--- src/rtl/distributor14.sv ---
// rtl/distributor14.sv - four-channel data distributor with manual or round-robin targeting
//
// Purpose: accepts a 4-bit word under a valid/ready handshake and writes it into
// one of four holding registers. The target channel comes from the manual select
// {iS1,iS0}, or from a round-robin pointer when iAuto is set. Each channel
// reports its state on a full flag, which its consumer clears with an ack.
//
// Ports:
//   iClk, iRst_n        clock, asynchronous active-low reset
//   iD, iValid, oReady  offered data word and its handshake
//   iS0, iS1, iAuto     manual channel select and round-robin enable
//   oZ0..oZ3            per-channel held data
//   oFull, iAck         per-channel occupancy and consumer take strobe
//   oPtr                round-robin pointer
//   oCount              number of occupied channels

module distributor14 (
    input  logic       iClk,
    input  logic       iRst_n,
    input  logic [3:0] iD,
    input  logic       iValid,
    output logic       oReady,
    input  logic       iS0,
    input  logic       iS1,
    input  logic       iAuto,
    output logic [3:0] oZ0,
    output logic [3:0] oZ1,
    output logic [3:0] oZ2,
    output logic [3:0] oZ3,
    output logic [3:0] oFull,
    input  logic [3:0] iAck,
    output logic [1:0] oPtr,
    output logic [2:0] oCount
);

    logic [3:0] z_q [0:3];
    logic [3:0] z_d [0:3];
    logic [3:0] full_q, full_d;
    logic [1:0] ptr_q, ptr_d;
    logic [2:0] count_q, count_d;

    logic [1:0] target;
    logic       ready;
    logic       xfer;

    always_comb begin
        target = iAuto ? ptr_q : {iS1, iS0};
        // A full target frees up in the same cycle its consumer acks it.
        ready  = ~full_q[target] | iAck[target];
        xfer   = iValid & ready;

        // Acks on empty channels are harmless: clearing an already-clear bit.
        full_d = full_q & ~iAck;
        for (int i = 0; i < 4; i++) begin
            z_d[i] = z_q[i];
        end
        ptr_d = ptr_q;

        // A write wins over an ack on the same channel (pass-through).
        if (xfer) begin
            full_d[target] = 1'b1;
            z_d[target]    = iD;
            if (iAuto) begin
                ptr_d = ptr_q + 2'd1;
            end
        end

        // Count tracks the next full value so both registers update together.
        count_d = 3'd0;
        for (int i = 0; i < 4; i++) begin
            count_d = count_d + {2'b00, full_d[i]};
        end
    end

    always_ff @(posedge iClk or negedge iRst_n) begin
        if (!iRst_n) begin
            for (int i = 0; i < 4; i++) begin
                z_q[i] <= 4'b0000;
            end
            full_q  <= 4'b0000;
            ptr_q   <= 2'd0;
            count_q <= 3'd0;
        end else begin
            for (int i = 0; i < 4; i++) begin
                z_q[i] <= z_d[i];
            end
            full_q  <= full_d;
            ptr_q   <= ptr_d;
            count_q <= count_d;
        end
    end

    assign oReady = ready;
    assign oZ0    = z_q[0];
    assign oZ1    = z_q[1];
    assign oZ2    = z_q[2];
    assign oZ3    = z_q[3];
    assign oFull  = full_q;
    assign oPtr   = ptr_q;
    assign oCount = count_q;

endmodule

--- config.mk ---
export PLATFORM = asap7
export DESIGN_NAME = distributor14
export DESIGN_NICKNAME = d
export VERILOG_FILES = /design/src/rtl/distributor14.sv
export SDC_FILE = /design/constraint.sdc
export NUM_CORES = 1
export LEC_CHECK = 0
export BUFFER_PORTS_ARGS = -buffer_cell BUFx2_ASAP7_75t_R
export CELL_PAD_IN_SITES_DETAIL_PLACEMENT = 2
export CELL_PAD_IN_SITES_GLOBAL_PLACEMENT = 2
export CORE_MARGIN = 1.5
export CORE_UTILIZATION = 36
export CORNER = BC
export CTS_CLUSTER_DIAMETER = 5
export DETAILED_ROUTE_END_ITERATION = 7
export GPL_TIMING_DRIVEN = 1
export PLACE_DENSITY = 0.83
export SETUP_SLACK_MARGIN = 10.0
export SYNTH_ARGS = -nofsm -noshare
export SYNTH_HDL_FRONTEND = slang
export SYNTH_SLANG_ARGS = --single-unit
--- constraint.sdc ---
# times in ps, capacitances in fF
create_clock -name iClk -period 734 [get_ports iClk]
set_clock_uncertainty 20 [all_clocks]
set_input_delay 73.4 -clock iClk [delete_from_list [all_inputs] [get_ports iClk]]
set_output_delay 73.4 -clock iClk [all_outputs]
set_load 1 [all_outputs]
--- asap7_excerpts/config.mk ---
# From asap7/config.mk (excerpt)
# The design's config.mk overrides what is set with ?=.
export DONT_USE_CELLS          = *x1p*_ASAP7* *xp*_ASAP7*
export DONT_USE_CELLS          += SDF* ICG*
export IO_PLACER_H             ?= M4
export IO_PLACER_V             ?= M5
export PLACE_DENSITY ?= 0.60
export MIN_ROUTING_LAYER       ?= M2
export MIN_CLK_ROUTING_LAYER   ?= M4
export MAX_ROUTING_LAYER       ?= M7
--- asap7_excerpts/tech.lef ---
# From asap7/lef/asap7_tech_1x_201209.lef (excerpt)
LAYER M2
  TYPE ROUTING ;
  DIRECTION HORIZONTAL ;
  WIDTH 0.018 ;
  PITCH 0.045 0.036 ;
END M2
LAYER M3
  TYPE ROUTING ;
  DIRECTION VERTICAL ;
  PITCH 0.036 ;
  WIDTH 0.018 ;
END M3
LAYER M4
  TYPE ROUTING ;
  DIRECTION HORIZONTAL ;
  PITCH 0.048 ;
  WIDTH 0.024 ;
END M4
LAYER M5
  TYPE ROUTING ;
  DIRECTION VERTICAL ;
  PITCH 0.048 ;
  WIDTH 0.024 ;
END M5
LAYER M6
  TYPE ROUTING ;
  DIRECTION HORIZONTAL ;
  PITCH 0.064 ;
  WIDTH 0.032 ;
END M6
LAYER M7
  TYPE ROUTING ;
  DIRECTION VERTICAL ;
  PITCH 0.064 ;
  WIDTH 0.032 ;
  TYPE ROUTING ;
  DIRECTION VERTICAL ;
END M7
# From asap7/lef/asap7sc7p5t_28_R_1x_220121a.lef (excerpt)
SITE asap7sc7p5t
  CLASS CORE ;
  SIZE 0.054 BY 0.270 ;
END asap7sc7p5t
--- asap7_excerpts/setRC.tcl ---
# From asap7/setRC.tcl (excerpt)
# Resistance in kohm and capacitance in fF, per um of wire. Final timing uses extracted values instead.
set_layer_rc -layer M2 -resistance 4.62311E-02 -capacitance 1.84542E-01
set_layer_rc -layer M3 -resistance 3.63251E-02 -capacitance 1.53955E-01
set_layer_rc -layer M4 -resistance 2.03083E-02 -capacitance 1.89434E-01
set_layer_rc -layer M5 -resistance 1.93005E-02 -capacitance 1.71593E-01
set_layer_rc -layer M6 -resistance 1.18619E-02 -capacitance 1.76146E-01
set_layer_rc -layer M7 -resistance 1.25311E-02 -capacitance 1.47030E-01
set_wire_rc -signal -resistance 3.23151E-02 -capacitance 1.73323E-01
set_wire_rc -clock -resistance 5.13971E-02 -capacitance 1.44549E-01
--- asap7_excerpts/cells.lib ---
/* An excerpt, not the whole library; the values are those that the flow read. Cells: for some kinds
   of gate, the type with the most total area after synthesis of the first run. It also covers part
   of the worst setup path after layout of the first run. Delay tables are given for some arcs of
   that path, cut to the rows and columns near its slews and loads. The other tables are samples,
   cut to their first index points. Units and nominal conditions, the same in each file, are given
   once. Other cells, attributes and tables are omitted. */
/* asap7/lib/NLDM/asap7sc7p5t_AO_RVT_FF_nldm_211120.lib.gz */
library (asap7sc7p5t_AO_RVT_FF_nldm_211120) {
  delay_model : table_lookup;
  capacitive_load_unit (1,ff);
  leakage_power_unit : "1pW";
  time_unit : "1ps";
  voltage_unit : "1V";
  nom_temperature : 0;
  nom_voltage : 0.77;
  operating_conditions (PVT_0P77V_0C) {
    process : 1;
    temperature : 0;
    voltage : 0.77;
  }
  power_lut_template (power_template_7x7_x1) {
    variable_1 : input_transition_time;
    variable_2 : total_output_net_capacitance;
  }
  cell (AO21x1_ASAP7_75t_R) {
    area : 0.08748;
    leakage_power () {
      value : 82.0151;
    }
    pin (Y) {
      direction : output;
      function : "(A1 * A2) + (B)";
      max_capacitance : 46.08;
      internal_power () {
        related_pin : "B";
        when : "(!A1 * !A2)";
        rise_power (power_template_7x7_x1) {
          index_1 ("5, 10");
          index_2 ("0.72, 1.44, 2.88");
          values ( \
            "0.124563, 0.130423, 0.135505", \
            "0.118582, 0.123404, 0.128664" \
          );
        }
      }
    }
    pin (A1) {
      direction : input;
      capacitance : 0.620008;
      rise_capacitance : 0.620008;
      fall_capacitance : 0.611597;
    }
    pin (A2) {
      direction : input;
      capacitance : 0.634173;
      rise_capacitance : 0.634173;
      fall_capacitance : 0.634001;
    }
    pin (B) {
      direction : input;
      capacitance : 0.634463;
      rise_capacitance : 0.626818;
      fall_capacitance : 0.634463;
    }
  }
}
/* asap7/lib/NLDM/asap7sc7p5t_INVBUF_RVT_FF_nldm_220122.lib.gz */
library (asap7sc7p5t_INVBUF_RVT_FF_nldm_211120) {
  cell (INVx1_ASAP7_75t_R) {
    area : 0.04374;
    leakage_power () {
      value : 32.6162;
    }
    pin (Y) {
      direction : output;
      function : "!A";
      max_capacitance : 46.08;
    }
    pin (A) {
      direction : input;
      capacitance : 0.683716;
      rise_capacitance : 0.683678;
      fall_capacitance : 0.683716;
    }
  }
}
/* asap7/lib/NLDM/asap7sc7p5t_SIMPLE_RVT_FF_nldm_211120.lib.gz */
library (asap7sc7p5t_SIMPLE_RVT_FF_nldm_250407) {
  lu_table_template (delay_template_7x7) {
    variable_1 : input_net_transition;
    variable_2 : total_output_net_capacitance;
  }
  cell (AND2x2_ASAP7_75t_R) {
    area : 0.08748;
    cell_leakage_power : 91.3895;
    leakage_power () {
      value : 91.3895;
    }
    pin (Y) {
      direction : output;
      function : "(A * B)";
      max_capacitance : 92.16;
    }
    pin (A) {
      direction : input;
      capacitance : 0.565527;
      rise_capacitance : 0.565527;
      fall_capacitance : 0.554236;
    }
    pin (B) {
      direction : input;
      capacitance : 0.577011;
      rise_capacitance : 0.576139;
      fall_capacitance : 0.577011;
    }
  }
  cell (AND4x1_ASAP7_75t_R) {
    area : 0.10206;
    pin (Y) {
      direction : output;
      function : "(A * B * C * D)";
      max_capacitance : 46.08;
      timing () {
        related_pin : "B";
        timing_sense : positive_unate;
        timing_type : combinational;
        cell_rise (delay_template_7x7) {
          index_1 ("5, 10, 20");
          index_2 ("2.88, 5.76, 11.52");
          values ( \
            "28.0631, 36.4554, 51.9949", \
            "28.9659, 37.358, 52.9047", \
            "30.9288, 39.3194, 54.8652" \
          );
        }
      }
    }
    pin (A) {
      direction : input;
      capacitance : 0.65759;
      rise_capacitance : 0.656388;
      fall_capacitance : 0.65759;
    }
    pin (B) {
      direction : input;
      capacitance : 0.613859;
      rise_capacitance : 0.613859;
      fall_capacitance : 0.603316;
    }
    pin (C) {
      direction : input;
      capacitance : 0.612111;
      rise_capacitance : 0.612111;
      fall_capacitance : 0.600632;
    }
    pin (D) {
      direction : input;
      capacitance : 0.630056;
      rise_capacitance : 0.630056;
      fall_capacitance : 0.617848;
    }
  }
  cell (FAx1_ASAP7_75t_R) {
    area : 0.20412;
    pin (CON) {
      direction : output;
      function : "(!A * !B) + (!A * !CI) + (!B * !CI)";
      max_capacitance : 46.08;
    }
    pin (SN) {
      direction : output;
      function : "(A * B * !CI) + (A * !B * CI) + (!A * B * CI) + (!A * !B * !CI)";
      max_capacitance : 46.08;
      timing () {
        related_pin : "B";
        timing_sense : non_unate;
        timing_type : combinational;
        cell_fall (delay_template_7x7) {
          index_1 ("20, 40, 80");
          index_2 ("0.72, 1.44, 2.88");
          values ( \
            "30.2927, 39.5261, 57.5141", \
            "35.8554, 45.5019, 63.7409", \
            "43.9678, 55.1111, 75.2914" \
          );
        }
      }
    }
    pin (A) {
      direction : input;
      capacitance : 2.04328;
      rise_capacitance : 2.04328;
      fall_capacitance : 2.0414;
    }
    pin (B) {
      direction : input;
      capacitance : 2.24198;
      rise_capacitance : 2.23871;
      fall_capacitance : 2.24198;
    }
    pin (CI) {
      direction : input;
      capacitance : 1.65129;
      rise_capacitance : 1.64904;
      fall_capacitance : 1.65129;
    }
  }
  cell (NAND2x1_ASAP7_75t_R) {
    area : 0.08748;
    cell_leakage_power : 73.0228;
    leakage_power () {
      value : 73.0228;
    }
    pin (Y) {
      direction : output;
      function : "(!A) + (!B)";
      max_capacitance : 46.08;
      timing () {
        related_pin : "A";
        timing_sense : negative_unate;
        timing_type : combinational;
        cell_fall (delay_template_7x7) {
          index_1 ("10, 20");
          index_2 ("2.88, 5.76");
          values ( \
            "11.166, 17.006", \
            "12.9468, 19.0134" \
          );
        }
      }
    }
    pin (A) {
      direction : input;
      capacitance : 1.07898;
      rise_capacitance : 1.07898;
      fall_capacitance : 1.04531;
    }
    pin (B) {
      direction : input;
      capacitance : 1.08055;
      rise_capacitance : 1.07894;
      fall_capacitance : 1.08055;
    }
  }
}
/* asap7/lib/NLDM/asap7sc7p5t_SEQ_RVT_FF_nldm_220123.lib */
library (asap7sc7p5t_SEQ_RVT_FF_nldm_220123) {
  lu_table_template (delay_template_7x7) {
    variable_1 : input_net_transition;
    variable_2 : total_output_net_capacitance;
  }
  power_lut_template (passive_power_template_7x1) {
    variable_1 : input_transition_time;
  }
  cell (DFFASRHQNx1_ASAP7_75t_R) {
    area : 0.37908;
    leakage_power () {
      value : 190.671;
    }
    pin (QN) {
      direction : output;
      function : "IQN";
      max_capacitance : 46.08;
      timing () {
        related_pin : "CLK";
        timing_sense : non_unate;
        timing_type : rising_edge;
        cell_fall (delay_template_7x7) {
          index_1 ("20, 40");
          index_2 ("1.44, 2.88, 5.76");
          values ( \
            "44.7739, 51.0991, 60.73", \
            "48.9207, 55.2367, 64.8754" \
          );
        }
      }
    }
    pin (CLK) {
      direction : input;
      capacitance : 0.503152;
      rise_capacitance : 0.503152;
      fall_capacitance : 0.502958;
      internal_power () {
        when : "(!D * !RESETN * !SETN * !QN)";
        rise_power (passive_power_template_7x1) {
          index_1 ("5, 10, 20");
          values ( \
            "0.3345, 0.32966, 0.324972" \
          );
        }
      }
    }
    pin (D) {
      direction : input;
      capacitance : 0.623429;
      rise_capacitance : 0.623429;
      fall_capacitance : 0.620511;
    }
    pin (RESETN) {
      direction : input;
      capacitance : 0.802909;
      rise_capacitance : 0.802909;
      fall_capacitance : 0.800303;
    }
    pin (SETN) {
      direction : input;
      capacitance : 1.16446;
      rise_capacitance : 1.16211;
      fall_capacitance : 1.16446;
    }
    ff (IQN,IQNN) {
      clear : "!SETN";
      clocked_on : "CLK";
      next_state : "!D";
      preset : "!RESETN";
    }
  }
}
# [Cells and area after synthesis of the first run, for the excerpt's cell types]
[synth_cell_usage] lib_cell="DFFASRHQNx1" n=25 total_area_um2=9.477
[synth_cell_usage] lib_cell="AO21x1" n=16 total_area_um2=1.400
[synth_cell_usage] lib_cell="INVx1" n=28 total_area_um2=1.225
[synth_cell_usage] lib_cell="AND2x2" n=10 total_area_um2=0.875
[synth_cell_usage] lib_cell="NAND2x1" n=8 total_area_um2=0.700
[synth_cell_usage] lib_cell="AND4x1" n=5 total_area_um2=0.510
[synth_cell_usage] lib_cell="FAx1" n=1 total_area_um2=0.204
[synth_cell_usage] lib_cell="other types (18)" n=35 total_area_um2=3.660
[synth_cell_usage] lib_cell="total" n=128 total_area_um2=18.050

# [Slew, load and delay along the final worst setup path of the first run]
# With extracted wires. A load is pins plus wire; the timer also models wire resistance, so a delay can differ from the table's value at that load.
[layout_path_start] kind="register -> register" launch_clock_arrival_ps=35.8
[layout_arcs] lib_cell="DFFASRHQNx1" pins="CLK to QN" edges="rise to fall" input_wire_delay_ps=0.0 input_transition_ps=29.8 load_fF=4.05 cell_delay_ps=56.7 t_out_ps=92.5
[layout_arcs] lib_cell="INVx4" pins="A to Y" edges="fall to rise" input_wire_delay_ps=0.6 input_transition_ps=34.2 load_fF=2.60 cell_delay_ps=9.9 t_out_ps=103.0
[layout_arcs] lib_cell="NAND2x1" pins="A to Y" edges="rise to fall" input_wire_delay_ps=0.2 input_transition_ps=11.7 load_fF=3.39 cell_delay_ps=12.4 t_out_ps=115.6
[layout_arcs] lib_cell="NAND2x1" pins="A to Y" edges="fall to rise" input_wire_delay_ps=0.2 input_transition_ps=20.4 load_fF=2.09 cell_delay_ps=16.6 t_out_ps=132.4
[layout_arcs] lib_cell="AND4x1" pins="B to Y" edges="rise to rise" input_wire_delay_ps=0.1 input_transition_ps=19.8 load_fF=3.54 cell_delay_ps=32.6 t_out_ps=165.2
[layout_arcs] lib_cell="INVx1" pins="A to Y" edges="rise to fall" input_wire_delay_ps=0.4 input_transition_ps=27.5 load_fF=4.14 cell_delay_ps=19.2 t_out_ps=184.7
[layout_arcs] lib_cell="NAND2x1" pins="B to Y" edges="fall to rise" input_wire_delay_ps=0.3 input_transition_ps=26.7 load_fF=3.40 cell_delay_ps=20.4 t_out_ps=205.4
[layout_arcs] lib_cell="FAx1" pins="B to SN" edges="rise to fall" input_wire_delay_ps=0.4 input_transition_ps=26.9 load_fF=2.72 cell_delay_ps=57.0 t_out_ps=262.9
[layout_arcs] lib_cell="AO21x2" pins="B to Y" edges="fall to fall" input_wire_delay_ps=0.3 input_transition_ps=57.3 load_fF=2.97 cell_delay_ps=30.4 t_out_ps=293.5
[layout_arcs] lib_cell="XOR2x1" pins="B to Y" edges="fall to rise" input_wire_delay_ps=0.3 input_transition_ps=13.7 load_fF=0.75 cell_delay_ps=8.9 t_out_ps=302.8
[layout_path_end] arrival_ps=302.9 required_ps=736.9 path_slack_ps=434.0

==> results.md, run 1 <==
* Vias in the first global route at 1,324
* Slew Limit Fails at 0
* Pwr/cell area at 9547 nW/um2
* GRT Overall Usage at about 5.2%
* CTS sink count at 25
* Wl on M2 at around 160 um
* Final number of hold-violating endpoints at 0
* Sequential element share of the synthesized area at 52.50%
* CTS resizes at 0
* H-tree depth at 1
* VDD IR max at ~1200 uV
* # setup viols final at 0
* Die width at ~10 um
* RSZ-0062 raised after global routing: no
* Kind of critical path: flop to flop
* Clock-pin slew on the worst setup and hold paths at a little under 30 ps
* DP Wirelength at 352.2 um
* Slew headroom at between 70% and 80%
* Nature of the critical path startpoint: flop
* Postcts setup bufs at 0
* Vias/cell at between 5 and 6
* Die area at 101.6 um2
* Clock root cell: BUFx2
* Final Power at around 220 uW
* GRT overflow at 0
* Synth top area cells: DFFASRHQNx1 (53%), AO21x1 (7.8%), INVx1 (6.8%)
* Maxcap violations at 0
* CTS tree: done
* Area Overhead vs Synth at 30.05%
* Share of cells above drive strength 1 at 38.34%
* Starting Density at between 30% and 40%
* Largest net degree at the start of global routing at 26
* Worst-Margin Slew at roughly 84 ps
* Drt total wl at approximately 410 um
* Outcome: finished, final reports clean
* Lkg Pwr at 11.06 nW
* Routability cong. at around 0.5
* Post-synth top area share at between 50 and 60%
* CTS Buf Count at 3
* Avg Inst Size Synth at about 0.14 um2
* Row count at 25
* Yosys cell types at 25
* CP required at 737 ps
* Worst hold-check path type: input pin to asynchronous set/reset pin
* M4 WL at approximately 23 um
* Routed length on M3 at approximately 200 um
* Synth top cells by count: INVx1 (28), DFFASRHQNx1 (25), AO21x1 (16)
* Syn Inst Count at about 130
* Post-route ant nets at 0
* Port Buffers at 39
* WL per Instance at approximately 1.7 um
* Cell with the most instances after synthesis: INVx1
* Initial DRC count at 1
* Skew-Pair Late Insertion Delay at ~36 ps
* FILL cells at approximately 350
* Clk buf depth at 2
* # hold bufs at CTS at 0
* DRC at 0
* ANT cells at 0
* Worst setup EP type: flop
* Crit path max fanout at 5
* Final TNS setup at 0 ps
* Chip height at 10.08 um
* Initial DRT Pass Iterations at 2
* Core area at 47.39 um2
* Post-synth top area cell: DFFASRHQNx1
* Synthesis Warnings at 1
* First-pass GRT wire length at between 600 and 700 um
* Highest routed layer: M5
* WP data arrival at 303 ps
* IO Count at 40
* Top_reg_cell synth: DFFASRHQNx1
* Period minus WS final at around 300 ps
* Fmax at approximately 3300 MHz
* #FFs+latches synth at 25
* Vias after detailed routing at about 1,300
* Post-synth ARST share at 100.0%
* Mapped Area at roughly 18 um2
* # nets final at ~210
* Tcrit/Tclk final at between 40% and 50%
## power breakdown
group          leakage (nW)  internal, mW  switching (mW)
clock network         0.174       0.00734          0.0150
registers              2.88        0.0817          0.0136
logic                  8.01        0.0582          0.0483
## state kept, by name, summed over array words and instances (netlist names)
register and flops:
oZ3 4, oZ1 4, oFull 4, oCount 3, oPtr 2, oZ2 4, oZ0 4
## worst paths after layout
path                             endpoint  slack, ps  depth (start not counted)    start
worst min register to register     oZ1[3]         29                          2   oZ1[3]
max in group asynchronous          oZ1[3]        650                          1   iRst_n
min in group iClk                  oZ1[3]         29                          2   oZ1[3]
worst max-delay path            oCount[1]        434                          9  oPtr[0]
worst max register to register  oCount[1]        434                          9  oPtr[0]
worst min-delay path             oFull[2]         22                          1   iRst_n
## layout make-up
| type | count | area [um2] | area share (%) |
|---|---|---|---|
| Tap cell | 50 | 1.458 | 6.211 |
| Sequential cell | 25 | 9.477 | 40.37 |
| Clock buffer | 4 | 0.2916 | 1.242 |
| Multi-Input combinational cell | 69 | 6.867 | 29.25 |
| Inverter | 31 | 1.443 | 6.149 |
| Timing Repair Buffer | 39 | 2.843 | 12.11 |
| Tie cell | 25 | 1.094 | 4.658 |
## per-layer routing
metal | GRT usage, % | up-vias
M7 | 0 | -
M6 | 0 | 0
M5 | 2.043 | 0
M4 | 1.330 | 18
M3 | 10.93 | 54
M2 | 11.00 | 693
M1 | - | 486
## critical path, cell delays in order, from the launching register on
cell	delay, ps
DFFASRHQNx1	57
INVx4	10
NAND2x1	12
NAND2x1	17
AND4x1	33
INVx1	19
NAND2x1	20
FAx1	57
AO21x2	30
XOR2x1	9
## per-stage QoR
| stage | instances | cell area (um2) | util (%) | hold WS (ps) | setup WS [ps] |
|---|---|---|---|---|---|
| after floorplan | 152 | 19.10 | - | 26.76 | 441.9 |
| after global placement | 239 | 23.18 | 48.92 | 28.15 | 405.6 |
| after detailed placement | 239 | 23.18 | 48.92 | 28.56 | 395.0 |
| after CTS | 243 | 23.47 | 49.54 | 24.87 | 431.3 |
| after global routing | 243 | 23.47 | 49.54 | 21.68 | 416.2 |
| final | 243 | 23.47 | 49.54 | 21.87 | 434.0 |
## kinds of logic (layout without fill, tap and decap cells)
logic type	Yosys count	in the layout	share of synthesized area, %
other cells	1	25	0.2423
flops	25	25	52.50
buf+inv	33	74	9.208
compound gates	24	24	12.36
simple gates	40	40	20.84
xor+xnor	4	4	3.716
fa+ha+maj	1	1	1.131
## layout by cell type, fill, tap and decap left out
cell,instances
INVx1,28
INVx4,1
NAND2x1,8
FAx1,1
OR4x1,1
TIEHIx1,25
AO21x2,1
AND4x1,5
XNOR2x1,1
OA21x2,6
INVx3,1
XOR2x1,1
AOI21x1,1
DFFASRHQNx1,25
OR2x2,6
NAND2x2,2
NOR2x1,5
OR3x1,2
INVx2,1
AO21x1,16
BUFx2,43
XNOR2x2,2
AND2x4,1
AND2x2,10
Power figures use the tool's default switching activity.
==> run 2, diff against run 1 <==
CORE_UTILIZATION = 30   (was 36)
PLACE_DENSITY = 0.74   (was 0.83)
clock period = 243 ps   (was 734 ps; I/O delays follow)
==> results.md, run 2 (same netlist as run 1, synthesis figures left out) <==
* Commonest non-fill, non-tap cell in the layout: BUFx2
* RSZ-0062 raised after global routing: yes
* Starting Density at 30.92% (-7.2 points)
* Placed cells at 252 (+5.4%)
* Clock-pin slew on the worst setup and hold paths at 31 ps (about the same)
* Initial DRT Pass Iterations at 2 (unchanged)
* Crit path max fanout at 2 (-3)
* CTS sink count at 25 (unchanged)
* Final Non-Filler Cells at 284 (+17%)
* WL per Instance at 1.662 um (-0.77%)
* Lkg Pwr at 13.71 nW (+24%)
* Pwr/cell area at 28,180 nW/um2 (+200%)
* CP top delay family: flip-flops
* Period minus WS final at 254.3 ps (-45.63 ps)
* Slew headroom at 74.62% (+0.82 points)
* Final number of hold-violating endpoints at 0 (unchanged)
* Critical Path Start: oPtr[1]
* ANT cells at 0 (unchanged)
* Largest net degree at the start of global routing at 26 (unchanged)
* Worst-Margin Slew at 81.21 ps (-2.632 ps)
* CTS resizes at 0 (unchanged)
* DP Wirelength at 364.1 um (+3.4%)
* Highest-delay cell along the critical path: DFFASRHQNx1
* Vias after detailed routing at 1,446 (+16%)
* Area Overhead vs Synth at 48.30%
* GRT Overall Usage at 5.237% (+0.023 points)
* Share of cells above drive strength 1 at 51.75% (+13 points)
* Skew-Pair Late Insertion Delay at 37 ps (about the same)
* Die width at 10.76 um (+6.7%)
* Critical path buffers and inverters at 2 (unchanged)
* H-tree depth at 1 (unchanged)
* GRT overflow at 0 (unchanged)
* IO Count at 40 (unchanged)
* Failing checks: setup timing
* # nets final at 244 (+17%)
* Maxcap violations at 0 (unchanged)
* VDD IR max at 3752 uV (+210%)
* Nature of the critical path startpoint: flop
* Fmax at 3932 MHz (+18%)
* Setup WS post-layout at -11.33 ps (-445.4 ps)
* Tcrit/Tclk final at 104.7% (+64 points)
* Initial DRC count at 13 (+12)
* Cell area after layout at 26.77 um2 (+14%)
* Worst hold-check path type: input pin to flop
* Clock root cell: BUFx2
* Port Buffers at 39 (unchanged)
* DRC at 0 (unchanged)
* Kind of critical path: flop to flop
* Min-delay src: iD[0]
* Worst setup EP type: flop
* Die area at 115.7 um2 (+14%)
* Drt total wl at 472 um (+16%)
* Vias/cell at 5.092 (-1.1%)
* WP data arrival at 258 ps (-45 ps)
* Post-route ant nets at 0 (unchanged)
* Chip height at 10.76 um (+6.7%)
* Core area at 58.38 um2 (+23%)
* CTS tree: done
* FILL cells at 435 (+26%)
* CP required at 247 ps (-490 ps)
* Cell Area, Placed at 24.20 um2 (+4.4%)
* CTS Buf Count at 3 (unchanged)
* Slew Limit Fails at 0 (unchanged)
* Crit path cell chain: INVx3 -> AND2x4 -> AO21x1 -> AND4x2 -> INVx2 -> NAND2x2 -> FAx1 -> AO21x2 -> XOR2x1
* Outcome: complete, but fails checks
* Most frequent cells in the layout: BUFx2 (65), INVx1 (26), DFFASRHQNx1 (25), TIEHIx1 (25), AO21x1 (15)
* Worst r2r src: oPtr[1]
* Clk buf depth at 2 (unchanged)
* Slowest Stage Delay on Critical Path at 54 ps (-3 ps)
* Routability cong. at 0.5291 (+7.1%)
* Vias in the first global route at 1,551 (+17%)
* # setup viols final at 4 (+4)
* First-pass GRT wire length at 756 um (+12%)
* Row count at 28 (+12%)
-- run 2: metal layers --
metal  GRT usage, %  vias up  wire length, um
M7                0        -                0
M6                0        0                0
M5            2.066        0               17
M4            1.248       17               29
M3            11.82       70              249
M2            10.10      801              176
M1                -      558                -
-- run 2: worst reg2reg max path, delay by kind of cell, from the launching register on --
kind	cells	stage delay (ps)
xor gates and xnor gates	1	16
and+or+nand+nor	3	53
buffers and inverters	2	19
AOI/OAI and AO/OA	2	35
DFF	1	54
adders and majority gates	1	44
-- run 2: worst paths after layout --
check | depth (start not counted) | to | slack [ps]
max | 9 | oCount[1] | -11
min | 4 | oZ1[0] | 3
max reg2reg | 9 | oCount[1] | -11
min reg2reg | 2 | oZ1[3] | 29
max in group asynchronous | 4 | oPtr[1] | 175
min in group asynchronous | 4 | oZ2[2] | 9
-- run 2: report_power, final --
part	leakage [nW]	total, mW	internal (mW)	switching [mW]
sequential	2.88	0.287	0.247	0.0400
combinational	10.5	0.375	0.216	0.159
clock	0.359	0.0929	0.0450	0.0479
-- run 2: cell type report --
class / instances / area, um2 / share of cell area, %
Inverter: 31 / 1.473 / 5.501
Sequential cell: 25 / 9.477 / 35.40
Tie cell: 25 / 1.094 / 4.085
Tap cell: 56 / 1.633 / 6.100
Timing Repair Buffer: 74 / 5.570 / 20.81
Clock buffer: 4 / 0.4520 / 1.688
Multi-Input combinational cell: 69 / 7.071 / 26.42
-- run 2: per-stage QoR --
| stage | setup TNS (ps) | worst slack, ps | power (mW) | utilization [%] | hold slack [ps] |
|---|---|---|---|---|---|
| after floorplan | -22.02 | -12.66 | 0.5130 | - | -12.60 |
| after global placement | -4.376 | -4.376 | 0.6339 | 41.46 | 19.22 |
| after detailed placement | -16.30 | -10.61 | 0.6428 | 41.46 | 19.70 |
| after CTS | -27.02 | -10.85 | 0.7594 | 45.70 | 1.595 |
| after global routing | -62.14 | -20.99 | 0.7877 | 45.85 | 1.893 |
| final | -26.13 | -11.33 | 0.7544 | 45.85 | 2.713 |
-- run 2: what timing repair did --
action | CTS | global route
setup endpoints to repair | 4 | 4
endpoints found under the hold margin | 47 | 0
pin swaps | 6 | 2
hold buffers | 23 | 0
setup buffers | 4 | 1
==> run 3, diff against run 2 <==
--- a/config.mk
+++ b/config.mk
@@ -10,10 +10,11 @@
 export CELL_PAD_IN_SITES_GLOBAL_PLACEMENT = 2
 export CORE_MARGIN = 1.5
-export CORE_UTILIZATION = 30
+export CORE_UTILIZATION = 31
 export CORNER = BC
+export CTS_BUF_LIST = BUFx8_ASAP7_75t_R
 export CTS_CLUSTER_DIAMETER = 5
 export DETAILED_ROUTE_END_ITERATION = 7
 export GPL_TIMING_DRIVEN = 1
-export PLACE_DENSITY = 0.74
+export PLACE_DENSITY = 0.76
 export SETUP_SLACK_MARGIN = 10.0
 export SYNTH_ARGS = -nofsm -noshare
==> constraint.sdc (replaced) <==
# times in ps, capacitances in fF
create_clock -name iClk -period 243 [get_ports iClk]
set_clock_uncertainty 20 [all_clocks]
set_input_delay 12.15 -clock iClk [delete_from_list [all_inputs] [get_ports iClk]]
set_output_delay 12.15 -clock iClk [all_outputs]
set_load 1 [all_outputs]
==> results.md, run 3 (same netlist as run 1, synthesis figures left out) <==
* Die area at 113.0 um2 (-2.3%)
* Worst R2R Path Depth at 9 (unchanged)
* Share of cells above drive strength 1 at 53.97% (+2.2 points)
* Worst-Margin Slew at 82.61 ps (+1.396 ps)
* RSZ-0062 raised after global routing: yes
* Pwr/cell area at 28,810 nW/um2 (+2.2%)
* Vias/cell at 4.904 (-3.7%)
* Nature of the critical path startpoint: flop
* # setup viols final at 3 (-1)
* Period minus WS final at 249.3 ps (-5.047 ps)
* Drt total wl at 482 um (+2.1%)
* Initial DRT Pass Iterations at 2 (unchanged)
* Internal power at 545.1 uW (+7.4%)
* Vias in the first global route at 1,562 (+0.71%)
* Maxcap violations at 0 (unchanged)
* Starting Density at 32.52% (+1.6 points)
* Hold EP: oPtr[1]
* Crit path max fanout at 2 (unchanged)
* CP required at 244 ps (-2 ps)
* CTS sink count at 25 (unchanged)
* Row count at 27 (-3.6%)
* CTS tree: done
* Tcrit/Tclk final at 102.6% (-2.1 points)
* H-tree depth at 1 (unchanged)
* Cell Area, Placed at 24.41 um2 (+0.84%)
* Slew Limit Fails at 0 (unchanged)
* Utilization after layout at 50.04% (+4.2 points)
* Area Overhead vs Synth at 53.88%
* Crit path cell chain: INVx3 -> AND2x4 -> AO21x1 -> AND4x2 -> INVx2 -> NAND2x2 -> FAx1 -> AO21x2 -> XOR2x1
* Largest net degree at the start of global routing at 26 (unchanged)
* Skew-Pair Late Insertion Delay at 35 ps (-2 ps)
* WP data arrival at 250 ps (-8 ps)
* Area of the multi-input gates at 7.130 um2 (+0.82%)
* Critical path buffers and inverters at 2 (unchanged)
* FILL cells at 410 (-5.7%)
* Most frequent cells in the layout: BUFx2 (67), INVx1 (27), DFFASRHQNx1 (25), TIEHIx1 (25), BUFx3 (18)
* First-pass GRT wire length at 775 um (+2.5%)
* Highest-delay cell along the critical path: DFFASRHQNx1
* WL per Instance at 1.645 um (-1.0%)
* Comb pwr share at 50.9% (+1.2 points)
* Worst r2r src: oPtr[1]
* Min-delay src: iValid
* Kind of critical path: flop to flop
* Cell area after layout at 27.77 um2 (+3.8%)
* DP Wirelength at 364.9 um (+0.22%)
* Setup WS post-layout at -6.282 ps (+5.047 ps)
* Outcome: complete, but fails checks
* GRT overflow at 0 (unchanged)
* # nets final at 255 (+4.5%)
* DRC at 0 (unchanged)
* Dpl ws at -7.981 ps (+2.628 ps)
* CTS Buf Count at 3 (unchanged)
* Register area at 9.477 um2 (unchanged)
* Worst hold-check path type: input pin to flop
* Final number of hold-violating endpoints at 0 (unchanged)
* IO Count at 40 (unchanged)
* Post-route ant nets at 0 (unchanged)
* Commonest non-fill, non-tap cell in the layout: BUFx2
* Slew headroom at 74.18% (-0.44 points)
* Die width at 10.63 um (-1.2%)
* Fmax at 4012 MHz (+2.0%)
* Lkg Pwr at 14.40 nW (+5.0%)
* WHS Path Cells at 4 (unchanged)
* Port Buffers at 39 (unchanged)
* CP top delay family: simple AND/OR/NAND/NOR gates
* VDD IR max at 4880 uV (+30%)
* Net Switching at 255.1 uW (+3.3%)
* Chip height at 10.63 um (-1.2%)
* Seq pwr share at 36.0% (-2.0 points)
* Vias after detailed routing at 1,437 (-0.62%)
* FF-to-FF End: oCount[1]
* Core area at 55.51 um2 (-4.9%)
* Clk buf depth at 2 (unchanged)
* Worst setup EP type: flop
* Initial DRC count at 6 (-7)
* Slowest Stage Delay on Critical Path at 49 ps (-5 ps)
* Reg2Reg Setup Slack at -6 ps (+5 ps)
* Clock power frac at 13.1% (+0.8 points)
* ANT cells at 0 (unchanged)
* Routability cong. at 0.4938 (-6.7%)
* Switching share of power at 31.88% (-0.84 points)
* Clock-pin slew on the worst setup and hold paths at 13 ps (-18 ps)
* Failing checks: setup timing
* Final TNS setup at -12.68 ps (+13.44 ps)
* Clock root cell: BUFx8
* Hold WS at 3.317 ps (+0.6035 ps)
* GRT Overall Usage at 5.439% (+0.20 points)
-- run 3: cell types whose count changed in the layout (fill, tap and decap cells not counted), sizes merged --
cell and change:
INV +1, BUF +10
-- run 3: worst max path at each step --
stage / from / end / slack, ps / cells after the start
2_1_floorplan: oPtr[1] / oCount[1] / -13 / 9
3_3_place_gp: oPtr[1] / oCount[1] / -2 / 9
3_5_place_dp: oPtr[1] / oCount[1] / -8 / 9
4_1_cts: oPtr[1] / oCount[0] / -7 / 9
5_1_grt: oPtr[0] / oCount[1] / -15 / 9
6_report: oPtr[1] / oCount[1] / -6 / 9
-- run 3: what timing repair did --
action / CTS / global route
endpoints found under the hold margin: 50 / 0
hold buffers: 28 / 0
setup buffers: 2 / 6
gates resized for setup: 0 / 1
endpoints found under the setup margin: 3 / 3
pin swaps: 4 / 8
-- run 3: final cells by class --
class | count | share of cell area (%)
timing repair buffer | 85 | 23.25
clock buffer | 3 | 1.890
tie | 25 | 3.937
inverter | 31 | 5.302
clock inverter | 1 | 0.1575
tap | 54 | 5.669
sequential | 25 | 34.12
multi-input combinational | 69 | 25.67
-- run 3: metal layers --
metal / routed length, um / part of all wire, % / track usage [%] / vias to the layer above
M1: - / - / - / 580
M2: 175 / 36 / 10.81 / 785
M3: 257 / 53 / 11.78 / 54
M4: 29 / 6.0 / 1.587 / 18
M5: 19 / 3.9 / 2.088 / 0
M6: 0 / 0 / 0 / 0
M7: 0 / 0 / 0 / -
-- run 3: power groups by stage --
| stage | logic [mW] | registers [mW] | clock network (mW) |
|---|---|---|---|
| 2_1_floorplan | 0.225 | 0.288 | 0 |
| 3_3_place_gp | 0.354 | 0.289 | 0 |
| 3_5_place_dp | 0.361 | 0.292 | 0 |
| 4_1_cts | 0.397 | 0.288 | 0.106 |
| 5_1_grt | 0.432 | 0.292 | 0.110 |
| 6_report | 0.407 | 0.288 | 0.105 |
-- run 3: tightest hold or removal path, cell delays in order --
cell,delay [ps]
BUFx2,10
BUFx2,16
AND4x1,13
XNOR2x2,18
-- run 3: through the flow --
step	total power, mW	std cells
5_1_grt	0.8341	293
3_3_place_gp	0.6428	253
3_5_place_dp	0.6525	253
4_1_cts	0.7912	287
6_report	0.8002	293
2_1_floorplan	0.5130	152
